### src/rtl/iram_loader_pkg.sv
// Shared types and constants for the instruction-RAM boot loader.
// DEPTH_WORDS_DEF must track the instruction RAM depth.
package iram_loader_pkg;

  localparam int unsigned DEPTH_WORDS_DEF = 8191;

  typedef enum logic [2:0] {
    ST_IDLE  = 3'd0,
    ST_LEN   = 3'd1,
    ST_DATA  = 3'd2,
    ST_WRITE = 3'd3,
    ST_CSUM  = 3'd4,
    ST_DONE  = 3'd5,
    ST_ERR   = 3'd6
  } state_t;

  localparam logic [1:0] ERR_NONE    = 2'd0;
  localparam logic [1:0] ERR_LEN     = 2'd1;
  localparam logic [1:0] ERR_TIMEOUT = 2'd2;
  localparam logic [1:0] ERR_CSUM    = 2'd3;

  // Little-endian assembly: each new byte enters at the top and older bytes move down.
  function automatic logic [31:0] shift_in_byte(input logic [31:0] word, input logic [7:0] b);
    return {b, word[31:8]};
  endfunction

endpackage

### src/rtl/iram_loader_timeout.sv
// Idle-gap watchdog: reloads on clear, counts down while enabled, and flags
// the idle cycle that completes TIMEOUT_CYCLES consecutive idle cycles.
module iram_loader_timeout #(
  parameter int unsigned TIMEOUT_CYCLES = 1000000,
  parameter int unsigned CNT_W          = 20
) (
  input  logic clk,
  input  logic rst,
  input  logic clear,
  input  logic enable,
  output logic expired
);

  localparam logic [CNT_W-1:0] LOAD_VAL = CNT_W'(TIMEOUT_CYCLES);

  logic [CNT_W-1:0] cnt;

  always_ff @(posedge clk or posedge rst) begin
    if (rst) begin
      cnt <= LOAD_VAL;
    end else if (clear) begin
      cnt <= LOAD_VAL;
    end else if (enable && (cnt != '0)) begin
      cnt <= cnt - 1'b1;
    end
  end

  assign expired = enable && (cnt == CNT_W'(1));

endmodule

### src/rtl/iram_loader.sv
// Boot loader: length-prefixed little-endian byte stream -> instruction RAM writes.
// Optional trailing checksum byte when IRAM_LOADER_CSUM_EN is defined.
//
// state | meaning
// IDLE  | waiting for load_start, core released
// LEN   | shifting in the 4-byte word count
// DATA  | assembling the next 4-byte word
// WRITE | one-cycle RAM write strobe
// CSUM  | waiting for the trailing checksum byte
// DONE  | one-cycle completion pulse, core released
// ERR   | sticky failure, core held in reset
module iram_loader
  import iram_loader_pkg::*;
#(
  parameter int unsigned DEPTH_WORDS    = DEPTH_WORDS_DEF,
  parameter int unsigned TIMEOUT_CYCLES = 1000000,
  parameter int unsigned CNT_W          = 20
) (
  input  logic        clk,
  input  logic        rst,
  input  logic        load_start,
  input  logic [7:0]  rx_data,
  input  logic        rx_valid,
  output logic        rx_ready,
  output logic        iram_we,
  output logic [31:0] iram_waddr,
  output logic [31:0] iram_wdata,
  output logic        core_hold,
  output logic        load_done,
  output logic        load_err,
  output logic [1:0]  err_code,
  output logic [31:0] words_loaded
);

`ifdef IRAM_LOADER_CSUM_EN
  localparam state_t ST_TAIL = ST_CSUM;
`else
  localparam state_t ST_TAIL = ST_DONE;
`endif

  state_t      state, state_nxt;
  logic [31:0] len_q, word_q, wcnt_q;
  logic [1:0]  bcnt_q, err_q, err_val;
  logic        accept, start, err_set;
  logic        to_clear, to_en, to_exp;
  logic [31:0] len_asm, word_asm;
  logic        last_byte, last_word;

`ifdef IRAM_LOADER_CSUM_EN
  logic [7:0] csum_q;
  logic [7:0] csum_fin;
  assign csum_fin = csum_q + rx_data;
  assign rx_ready = (state == ST_LEN) || (state == ST_DATA) || (state == ST_CSUM);
`else
  assign rx_ready = (state == ST_LEN) || (state == ST_DATA);
`endif

  assign accept    = rx_valid && rx_ready;
  assign len_asm   = shift_in_byte(len_q, rx_data);
  assign word_asm  = shift_in_byte(word_q, rx_data);
  assign last_byte = (bcnt_q == 2'd3);
  assign last_word = ((wcnt_q + 32'd1) == len_q);

  // Watchdog runs only while the loader is waiting on the stream.
  assign to_clear = !rx_ready || accept;
  assign to_en    = rx_ready && !rx_valid;

  iram_loader_timeout #(
    .TIMEOUT_CYCLES (TIMEOUT_CYCLES),
    .CNT_W          (CNT_W)
  ) u_timeout (
    .clk     (clk),
    .rst     (rst),
    .clear   (to_clear),
    .enable  (to_en),
    .expired (to_exp)
  );

  always_ff @(posedge clk or posedge rst) begin
    if (rst) state <= ST_IDLE;
    else     state <= state_nxt;
  end

  always_comb begin
    state_nxt = state;
    iram_we   = 1'b0;
    core_hold = 1'b1;
    load_done = 1'b0;
    load_err  = 1'b0;
    start     = 1'b0;
    err_set   = 1'b0;
    err_val   = ERR_NONE;
    case (state)
      ST_IDLE: begin
        core_hold = 1'b0;
        if (load_start) begin
          state_nxt = ST_LEN;
          start     = 1'b1;
        end
      end
      ST_LEN: begin
        if (accept) begin
          if (last_byte) begin
            if (len_asm > DEPTH_WORDS) begin
              state_nxt = ST_ERR;
              err_set   = 1'b1;
              err_val   = ERR_LEN;
            end else if (len_asm == 32'd0) begin
              state_nxt = ST_TAIL;
            end else begin
              state_nxt = ST_DATA;
            end
          end
        end else if (to_exp) begin
          state_nxt = ST_ERR;
          err_set   = 1'b1;
          err_val   = ERR_TIMEOUT;
        end
      end
      ST_DATA: begin
        if (accept) begin
          if (last_byte) state_nxt = ST_WRITE;
        end else if (to_exp) begin
          state_nxt = ST_ERR;
          err_set   = 1'b1;
          err_val   = ERR_TIMEOUT;
        end
      end
      ST_WRITE: begin
        iram_we   = 1'b1;
        state_nxt = last_word ? ST_TAIL : ST_DATA;
      end
`ifdef IRAM_LOADER_CSUM_EN
      ST_CSUM: begin
        if (accept) begin
          if (csum_fin == 8'd0) begin
            state_nxt = ST_DONE;
          end else begin
            state_nxt = ST_ERR;
            err_set   = 1'b1;
            err_val   = ERR_CSUM;
          end
        end else if (to_exp) begin
          state_nxt = ST_ERR;
          err_set   = 1'b1;
          err_val   = ERR_TIMEOUT;
        end
      end
`endif
      ST_DONE: begin
        core_hold = 1'b0;
        load_done = 1'b1;
        if (load_start) begin
          state_nxt = ST_LEN;
          start     = 1'b1;
        end else begin
          state_nxt = ST_IDLE;
        end
      end
      ST_ERR: begin
        load_err = 1'b1;
        if (load_start) begin
          state_nxt = ST_LEN;
          start     = 1'b1;
        end
      end
      default: state_nxt = ST_IDLE;
    endcase
  end

  always_ff @(posedge clk or posedge rst) begin
    if (rst) begin
      len_q  <= '0;
      word_q <= '0;
      wcnt_q <= '0;
      bcnt_q <= '0;
      err_q  <= ERR_NONE;
`ifdef IRAM_LOADER_CSUM_EN
      csum_q <= '0;
`endif
    end else if (start) begin
      len_q  <= '0;
      word_q <= '0;
      wcnt_q <= '0;
      bcnt_q <= '0;
      err_q  <= ERR_NONE;
`ifdef IRAM_LOADER_CSUM_EN
      csum_q <= '0;
`endif
    end else begin
      if (accept && (state == ST_LEN)) begin
        len_q  <= len_asm;
        bcnt_q <= bcnt_q + 2'd1;
      end
      if (accept && (state == ST_DATA)) begin
        word_q <= word_asm;
        bcnt_q <= bcnt_q + 2'd1;
`ifdef IRAM_LOADER_CSUM_EN
        csum_q <= csum_q + rx_data;
`endif
      end
      if (iram_we) wcnt_q <= wcnt_q + 32'd1;
      if (err_set) err_q <= err_val;
    end
  end

  // Address and data are only meaningful alongside the strobe.
  assign iram_waddr   = iram_we ? wcnt_q : '0;
  assign iram_wdata   = iram_we ? word_q : '0;
  assign err_code     = err_q;
  assign words_loaded = wcnt_q;

endmodule

### config.mk
export PLATFORM = ihp-sg13g2
export DESIGN_NAME = iram_loader
export DESIGN_NICKNAME = d
export VERILOG_FILES = /design/src/rtl/iram_loader_pkg.sv /design/src/rtl/iram_loader_timeout.sv /design/src/rtl/iram_loader.sv
export SDC_FILE = /design/constraint.sdc
export NUM_CORES = 1
export LEC_CHECK = 0
export BUFFER_PORTS_ARGS = -buffer_cell sg13g2_buf_2
export CAP_MARGIN = 40
export CORE_UTILIZATION = 56
export CTS_CLUSTER_DIAMETER = 30
export DETAILED_ROUTE_END_ITERATION = 7
export PLACE_DENSITY = 0.85
export REMOVE_ABC_BUFFERS = 1
export SLEW_MARGIN = 20
export SYNTH_ARGS = -nofsm -noshare
export SYNTH_HDL_FRONTEND = slang
export SYNTH_HIERARCHICAL = 1
export SYNTH_SLANG_ARGS = --single-unit
### constraint.sdc
create_clock -name clk -period 2.7 [get_ports clk]
set_input_delay 0.405 -clock clk [delete_from_list [all_inputs] [get_ports clk]]
set_output_delay 0.405 -clock clk [all_outputs]
set_load 0.01 [all_outputs]
# Word level (Yosys, flattened, before mapping)
# Index checks and enable logic that the tools add are counted.
# totals
regBits	123
latchBits	0
ramBits	0
romBits	0
inputBits	12
out_inout_bits	103
word_cells	89
n_memories	0
# classes
n_addsub	3
mul	0
n_div	0
n_lt_le_gt_ge	1
n_eq_ne	11
shifts	0
mux	44
n_bitwise	0
reduce_logical	23
# ops
cell	count
$mux W32	8
$mux W20	2
$add A32 B1 Y32 const B	1
$eq A32 B32 Y1	1
$gt A32 B13 Y1 const B	1
$logic_not A32 Y1	1
$mux W3	9
$eq A20 B1 Y1 const B	1
$reduce_bool A20 Y1	1
$sub A20 B1 Y20 const B	1
$mux W2	8
$pmux W3 S5	1
$mux W1	14
$reduce_bool A2 Y1	5
$eq A3 B2 Y1 const B	2
$eq A3 B3 Y1 const B	2
$logic_and A1 B1 Y1	6
$ne A3 B3 Y1 const B	2
$pmux W2 S2	1
$reduce_or A2 Y1	2
$eq A3 B1 Y1 const B	1
$logic_not A3 Y1	1
$reduce_and A3 Y1	1
$reduce_bool A3 Y1	1
7 further kinds	9

# Longest topological paths before layout
# Gate-level depths: netlist of the first run.
# depth
depth_word	9
depth_mapped	12

# Hierarchy
# The synthesis of the first run kept the hierarchy.
# by_module_without_submodules
module	n_inst	cells_per_inst	area_each_um2	seq_area_each_um2
iram_loader	1	802	11463.2	5045.8
iram_loader_timeout	1	118	1963.2	979.8

# Worst setup path after synthesis of the first run
# Ideal clock, no wire load.
# synth_timing
path_kind	register to register
from	register state[0]
to	register u_timeout.cnt[14]
setup_time_ns	0.126
t_arrival_ns	1.637
t_required_ns	2.574
path_slack_ns	0.937
stages_incl_launch_ff	12
cell_sequence	dfrbpq_1 buf_1 inv_1 nor2_1 nor2_1 nor3_1 nor2b_2 nand4_1 or3_1 buf_4 or3_1 a21oi_1
# synth_between
elab_chain_len	5
elab_cells_between_ends	10
# synth_lines
item	line	source
from (decl)	iram_loader.sv:41	state_t state, state_nxt;
from (signal assigned)	iram_loader.sv:81	else state <= state_nxt;
$eq A3 B1 Y1 / $eq A3 B2 Y1 (equally long branches)	iram_loader.sv:55	assign rx_ready = (state == ST_LEN) || (state == ST_DATA);
$logic_or A1 B1 Y1 *	iram_loader.sv:55	
$logic_and A1 B1 Y1 *	iram_loader.sv:66	assign to_en = rx_ready && !rx_valid;
via to_en	iram_loader.sv:45	logic to_clear, to_en, to_exp;
$logic_and A1 B1 Y1 *	iram_loader_timeout.sv:23	end else if (enable && (cnt != '0)) begin
$reduce_bool A2 Y1 (no line) *	n/a	
to (signal assigned)	iram_loader_timeout.sv:24	cnt <= cnt - 1'b1;
to (decl)	iram_loader_timeout.sv:16	logic [CNT_W-1:0] cnt;
# The timed path passes the listed nets; every way through them passes the cells marked *.
# A chain may end at the register's enable or synchronous reset.

# Worst setup path after layout of the first run
# layout_timing
from	register state[1]
to	output iram_waddr[0]
# layout_between
elab_chain_len	3
# layout_lines
item	line	source
$eq A3 B2 Y1	iram_loader.sv:93	case (state)
$mux W1	iram_loader.sv:93	
$mux W32	iram_loader.sv:208	assign iram_waddr = iram_we ? wcnt_q : '0;
to (decl)	iram_loader.sv:26	output logic [31:0] iram_waddr,
# No other way between the ends.

==> key figures, run 1 <==
Run status
  • Violated checks: max-fanout violations
  • Outcome: complete, but fails checks

Global routing
  • Largest net degree at the start of global routing: 17
  • Gr usage total: 10.5%
  • Vias in the first global route: 6,879
  • First-pass GRT wire length: 45,100 um
  • Initial antenna violation count: 0
  • Grt total ovfl: 0

Yosys
  • Register area share after synthesis: 44.9%
  • Predominant post-synthesis flop cell: dfrbpq_1
  • Post-synthesis cell count: 920
  • Unique masters post-synth: 33
  • Synth area leaders: dfrbpq_1, nand2_1, a21oi_1
  • Leading area contributor after synthesis: dfrbpq_1
  • Most common cell in the netlist: nand2_1
  • Synth Register Bits: 123
  • Synth top cells by count: nand2_1, dfrbpq_1, a21oi_1, o21ai_1, and2_1
  • Synth Warn #: 4
  • Syn Std Cell Area: 0.0134 mm^2
  • Synth top area share: 44.9%
  • Synthesized area per cell: 14.6 um^2

Setup path
  • CP max stage cell: buf_1
  • CP max stage delay: 0.26 ns
  • Crit Path Class: register to primary output
  • Cell family with most CP delay: buffers and inverters
  • Critical Path AT: 1.94 ns
  • Crit-path most repeated cell: buf_1
  • WP buf/inv: 4
  • CP cell instances: nor2b_1 -> nand2_1 -> inv_1 -> buf_1 -> buf_1 -> and2_1 -> buf_2
  • CP startpoint kind: register
  • CP Data Required Time: 2.30 ns
  • CP max FO: 8
  • Crit. End Element: primary output

Clocking
  • Reg clk slew, reported paths: 0.02 ns
  • CTS tree: done
  • Total CTS buffers: 49
  • Clk buf depth: 3
  • Clk sinks: 123
  • Clock network latency to the later pin of the worst-skew pair: 0.37 ns
  • CTS H-Tree Depth: 5
  • Post-CTS Hold Fix Bufs: 0
  • CTS-repair resized insts: 0
  • Post-CTS Setup Bufs: 0
  • CTS Root Cell: buf_8

STA
  • Max-fanout violation count: 1
  • Post-route setup slack: 0.355 ns
  • Final Slew Violations: 0
  • RSZ-0062 raised after global routing: false
  • Worst-Margin Slew: 0.450 ns
  • Final Skew: 0.0146 ns
  • Final hold viol count: 0
  • Final Cycle Share: 86.9%
  • Max Fclk: 0.426 GHz
  • Rel. slew slack: 82.0%
  • Post-layout minimum cycle time: 2.35 ns
  • Setup Viol. Count Final: 0

Route
  • Antenna Nets Post-Route: 0
  • DR pass1 iterations: 5
  • Metal3 WL: 12,500 um
  • Via count: 6,912
  • Drt wl/cell: 25.4 um
  • Final wirelength: 28,000 um
  • Metal2 wire length: 14,300 um
  • WL Metal4: 1230 um
  • Residual DRC: 0
  • Vias per cell: 6.27
  • DRT iter0 DRCs: 556

Cells and area
  • Layout Cell Area excl Fill: 0.0160 mm^2
  • Antenna cells: 0
  • Area Growth Syn to Fin: 19.2%
  • Final nets: 1,111
  • Multi-input logic area: 0.00663 mm^2
  • Non-Filler Instances: 1,102
  • Register area: 0.00603 mm^2
  • Layout cell share with drive strength beyond 1: 16.2%
  • # fillers: 1,155

Pwr
  • Net switching power: 2000 uW
  • Clock Power Share: 33.0%
  • Static leakage: 0.560 uW
  • Gate power share: 22.9%
  • Int Pwr: 5450 uW
  • Sequential power share: 44.2%
  • Switching Share: 26.8%
  • Peak VDD IR: 10.3 mV
  • PwrDens: 465 mW/mm^2

Placement
  • GP Congestion: 0.514
  • Port Buffers: 114
  • DP Cell Count: 1,048
  • Placed Area: 0.0145 mm^2
  • Setup Slack @ Placement: 0.480 ns
  • DPL Wire Length: 21,200 um

Die
  • Well tap count: 0
  • Initial Util: 57.5%
  • Chip width: 190 um
  • Die area: 0.0360 mm^2
  • I/O Pins: 115
  • Core area: 0.0234 mm^2
  • FP Rows: 40
  • Die height: 190 um

Min path
  • HP Class: primary input to register

Job
  • Max_cap viols: 0
[path summary, 6_finish.rpt]
kind / from / end / slack, ns / depth (start not counted)
max in group asynchronous: rst / words_loaded[31]$_DFFE_PP0P_ / 1.70 / 5
setup reg to reg: words_loaded[1]$_DFFE_PP0P_ / state[0]$_DFFE_PP0P_ / 0.44 / 9
setup / recovery: state[1]$_DFFE_PP0P_ / iram_waddr[0] / 0.35 / 7
min in group asynchronous: rst / u_timeout/cnt[6]$_DFFE_PP1P_ / 0.35 / 2
hold / removal: rx_data[2] / word_q[26]$_DFFE_PP0P_ / 0.22 / 3
hold reg to reg: word_q[4]$_DFFE_PP0P_ / word_q[4]$_DFFE_PP0P_ / 0.30 / 2
[state kept, by name, indices dropped and copies added, names as in the netlist]
| register | cells |
|---|---|
| bcnt_q | 2 |
| word_q | 32 |
| err_code | 2 |
| u_timeout/cnt | 20 |
| words_loaded | 32 |
| state | 3 |
| len_q | 32 |
[through the flow]
step           total power, uW  setup TNS [ns]  utilization (%)  hold slack [ns]
6_report                  7450               0             68.5            0.225
5_1_grt                   7780               0             68.5            0.201
3_3_place_gp              4930               0             61.9            0.289
2_1_floorplan             4340           -6.61                -            0.277
3_5_place_dp              4980               0             61.9            0.293
4_1_cts                   7450               0             68.5            0.205
[per-layer routing]
layer   vias up  part of all wire (%)  track usage, %
Metal1     3572                     -               -
Metal2     3123                    51            26.6
Metal3      213                    45            16.5
Metal4        4                   4.4          0.0371
Metal5        -                 0.046               0
[layout by cell type (no fill, tap or decap), types with 11 or more instances in the layout]
master	n
nor2_1	58
mux2_1	12
nand4_1	21
nor2b_1	18
nor3_1	21
and3_1	11
and2_1	66
xor2_1	15
buf_8	33
buf_2	119
buf_16	16
buf_1	86
o21ai_1	68
nand3_1	24
inv_1	26
nand2b_1	16
nor4_1	14
nand2_1	169
xnor2_1	28
dfrbpq_1	123
a21oi_1	97
[power groups by stage]
stage               logic, uW  registers [uW]  clock network (uW)
detailed placement       1680            3310                   0
floorplan                1090            3250                   0
CTS                      1700            3290                2470
finish                   1700            3290                2460
global placement         1640            3300                   0
global route             1900            3320                2560
[area by class of cell]
cell class,count,share of cell area (%)
repair buffers,205,10.6
multi-input cells,699,41.4
clock buffers,49,9.40
flip-flops and latches,123,37.6
clock inverters,5,0.170
inverters,21,0.714
[kinds of logic (layout without fill, tap and decap cells)]
group	Yosys count	in the layout	synth area share, %
AOI/OAI and AO/OA	180	180	12.6
muxes	12	12	1.62
xor gates and xnor gates	43	43	4.65
buffers and inverters	98	280	5.72
and+or+nand+nor	464	464	30.6
DFF	123	123	44.9
[tightest hold or removal path, cell delays in order]
cell and delay (ns):
buf_2 0.07, nand2_1 0.03, a21oi_1 0.05
Note: power is estimated with default switching activity, not from simulation.
==> inputs of run 2 (changes only) <==
- CTS_BUF_LIST: unset -> sg13g2_buf_4
- MAX_ROUTING_LAYER: unset -> Metal4
- REMOVE_ABC_BUFFERS: 1 -> unset
==> key figures, run 2 (same netlist as run 1, synthesis figures left out) <==
STA
  • Max-fanout violation count: 1 (unchanged)
  • Post-layout minimum cycle time: 2.28 ns (-0.0692 ns)
  • RSZ-0062 raised after global routing: false
  • Final Slew Violations: 0 (unchanged)
  • Max Fclk: 0.439 GHz (+3.0%)
  • Worst-Margin Slew: 0.447 ns (-0.00352 ns)
  • Post-route setup slack: 0.424 ns (+0.0692 ns)
  • Final Skew: 0.0140 ns (-0.000595 ns)
  • Final Cycle Share: 84.3% (-2.6 points)
  • Final Hold Slack: 0.221 ns (-0.00423 ns)
  • Final hold viol count: 0 (unchanged)
  • Rel. slew slack: 82.2% (+0.14 points)
  • Setup Viol. Count Final: 0 (unchanged)
  • Setup_tns: 0 ns (unchanged)

Clocking
  • Total CTS buffers: 49 (unchanged)
  • Clock network latency to the later pin of the worst-skew pair: 0.38 ns (about the same)
  • Post-CTS Setup Bufs: 0 (unchanged)
  • CTS-repair resized insts: 0 (unchanged)
  • Post-CTS Hold Fix Bufs: 0 (unchanged)
  • Clk buf depth: 3 (unchanged)
  • CTS tree: done
  • CTS H-Tree Depth: 5 (unchanged)
  • Clk sinks: 123 (unchanged)
  • CTS Root Cell: buf_4
  • Reg clk slew, reported paths: 0.04 ns (+0.02 ns)

Yosys
  • Syn_nets: 932

Route
  • Antenna Nets Post-Route: 0 (unchanged)
  • Drt wl/cell: 25.5 um (+0.45%)
  • Via count: 6,955 (+0.62%)
  • Residual DRC: 0 (unchanged)
  • DRT iter0 DRCs: 470 (-15%)
  • Metal2 wire length: 14,800 um (+3.7%)
  • Final wirelength: 28,100 um (+0.45%)
  • Vias per cell: 6.31 (+0.62%)
  • DR pass1 iterations: 4 (-1)
  • WL Metal4: 1250 um (+1.7%)
  • Metal3 WL: 12,000 um (-3.3%)

Global routing
  • Gr usage total: 14.3% (+3.8 points)
  • Initial antenna violation count: 0 (unchanged)
  • Vias in the first global route: 6,784 (-1.4%)
  • Largest net degree at the start of global routing: 17 (unchanged)
  • Grt total ovfl: 0 (unchanged)
  • First-pass GRT wire length: 44,500 um (-1.2%)

Placement
  • DP Cell Count: 1,048 (unchanged)
  • DPL Wire Length: 21,700 um (+2.5%)
  • Setup Slack @ Placement: 0.485 ns (+0.00482 ns)
  • GP Congestion: 0.608 (+18%)
  • Port Buffers: 114 (unchanged)

Job
  • Max_cap viols: 0 (unchanged)

Pwr
  • PwrDens: 404 mW/mm^2 (-13%)
  • Peak VDD IR: 8.54 mV (-17%)
  • Static leakage: 0.585 uW (+4.3%)

Cells and area
  • Most frequent cells in the layout: nand2_1, dfrbpq_1, buf_2, a21oi_1, buf_1
  • Layout cell share with drive strength beyond 1: 15.8% (-0.36 points)
  • Antenna cells: 0 (unchanged)
  • Final nets: 1,111 (unchanged)
  • Area Growth Syn to Fin: 13.3%
  • Final core area utilization: 65.1% (-3.4 points)
  • Non-Filler Instances: 1,102 (unchanged)
  • Commonest non-fill, non-tap cell in the layout: nand2_1

Min path
  • Hold_sp: rx_data[4]
  • Worst hold stages: 3 (unchanged)
  • HP Class: primary input to register
  • Worst Hold End: len_q[28]$_DFFE_PP0P_

Die
  • Core area: 0.0234 mm^2 (unchanged)
  • Chip width: 190 um (unchanged)
  • Well tap count: 0 (unchanged)
  • I/O Pins: 115 (unchanged)
  • FP Rows: 40 (unchanged)
  • Die area: 0.0360 mm^2 (unchanged)
  • Die height: 190 um (unchanged)
  • Initial Util: 57.5% (unchanged)

Setup path
  • Setup slack, reg-to-reg: 0.42 ns (-0.02 ns)
  • Worst r2r src: words_loaded[1]$_DFFE_PP0P_
  • CP Data Required Time: 2.94 ns (+0.64 ns)
  • Crit. End Element: register
  • R2R depth: 9 (unchanged)
  • Worst r2r dst: state[0]$_DFFE_PP0P_
  • CP max FO: 8 (unchanged)
  • CP startpoint kind: register
  • Crit Path Class: register to register
  • Critical Path AT: 2.51 ns (+0.57 ns)

Run status
  • Outcome: complete, but fails checks
  • Violated checks: max-fanout violations
run 2: cell count changes in the layout (fill, tap and decap cells not counted):
cell and delta:
buf_1 +4, buf_2 -4, buf_16 -16, buf_8 -33
buf_4 +49
run 2: through the flow:
stage                     area (um^2)  total power (uW)
after floorplan                 13400              4460
after global placement          14500              4930
after detailed placement        14500              4970
after CTS                       15200              6140
after global routing            15200              6470
final                           15200              6140
run 2: worst max-delay path by stage:
| stage | startpoint | end | slack [ns] | cells after the start |
|---|---|---|---|---|
| floorplan | rst | bcnt_q[0]$_DFFE_PP0P_ | 0.32 | 1 |
| global placement | words_loaded[1]$_DFFE_PP0P_ | state[0]$_DFFE_PP0P_ | 0.55 | 9 |
| detailed placement | words_loaded[1]$_DFFE_PP0P_ | state[0]$_DFFE_PP0P_ | 0.48 | 9 |
| CTS | words_loaded[1]$_DFFE_PP0P_ | state[0]$_DFFE_PP0P_ | 0.47 | 9 |
| global route | words_loaded[1]$_DFFE_PP0P_ | state[0]$_DFFE_PP0P_ | 0.24 | 9 |
| finish | words_loaded[1]$_DFFE_PP0P_ | state[0]$_DFFE_PP0P_ | 0.42 | 9 |
run 2: critical path, stage by stage (launching register included):
cell	delay, ns
dfrbpq_1	0.27
nand4_1	0.40
buf_1	0.24
nor4_1	0.28
xor2_1	0.16
o21ai_1	0.11
and4_1	0.17
and4_1	0.18
nand4_1	0.19
a22oi_1	0.14
run 2: per-layer routing:
| metal | global-route usage, % | share of wire, % | up-vias |
|---|---|---|---|
| Metal1 | - | - | 3570 |
| Metal2 | 26.2 | 53 | 3198 |
| Metal3 | 15.7 | 43 | 187 |
| Metal4 | 0.692 | 4.5 | 0 |
| Metal5 | - | 0 | - |
run 2: final cells by class:
cell class | count | area (um^2)
clock buffers | 49 | 711
flip-flops and latches | 123 | 6030
multi-input cells | 699 | 6630
inverters | 21 | 114
fillers | 1193 | 8160
repair buffers | 205 | 1700
clock inverters | 5 | 27.2
run 2: power breakdown:
group / total (uW) / internal [uW] / switching (uW)
Clock: 1170 / 666 / 504
Sequential: 3280 / 3010 / 270
Combinational: 1690 / 673 / 1010
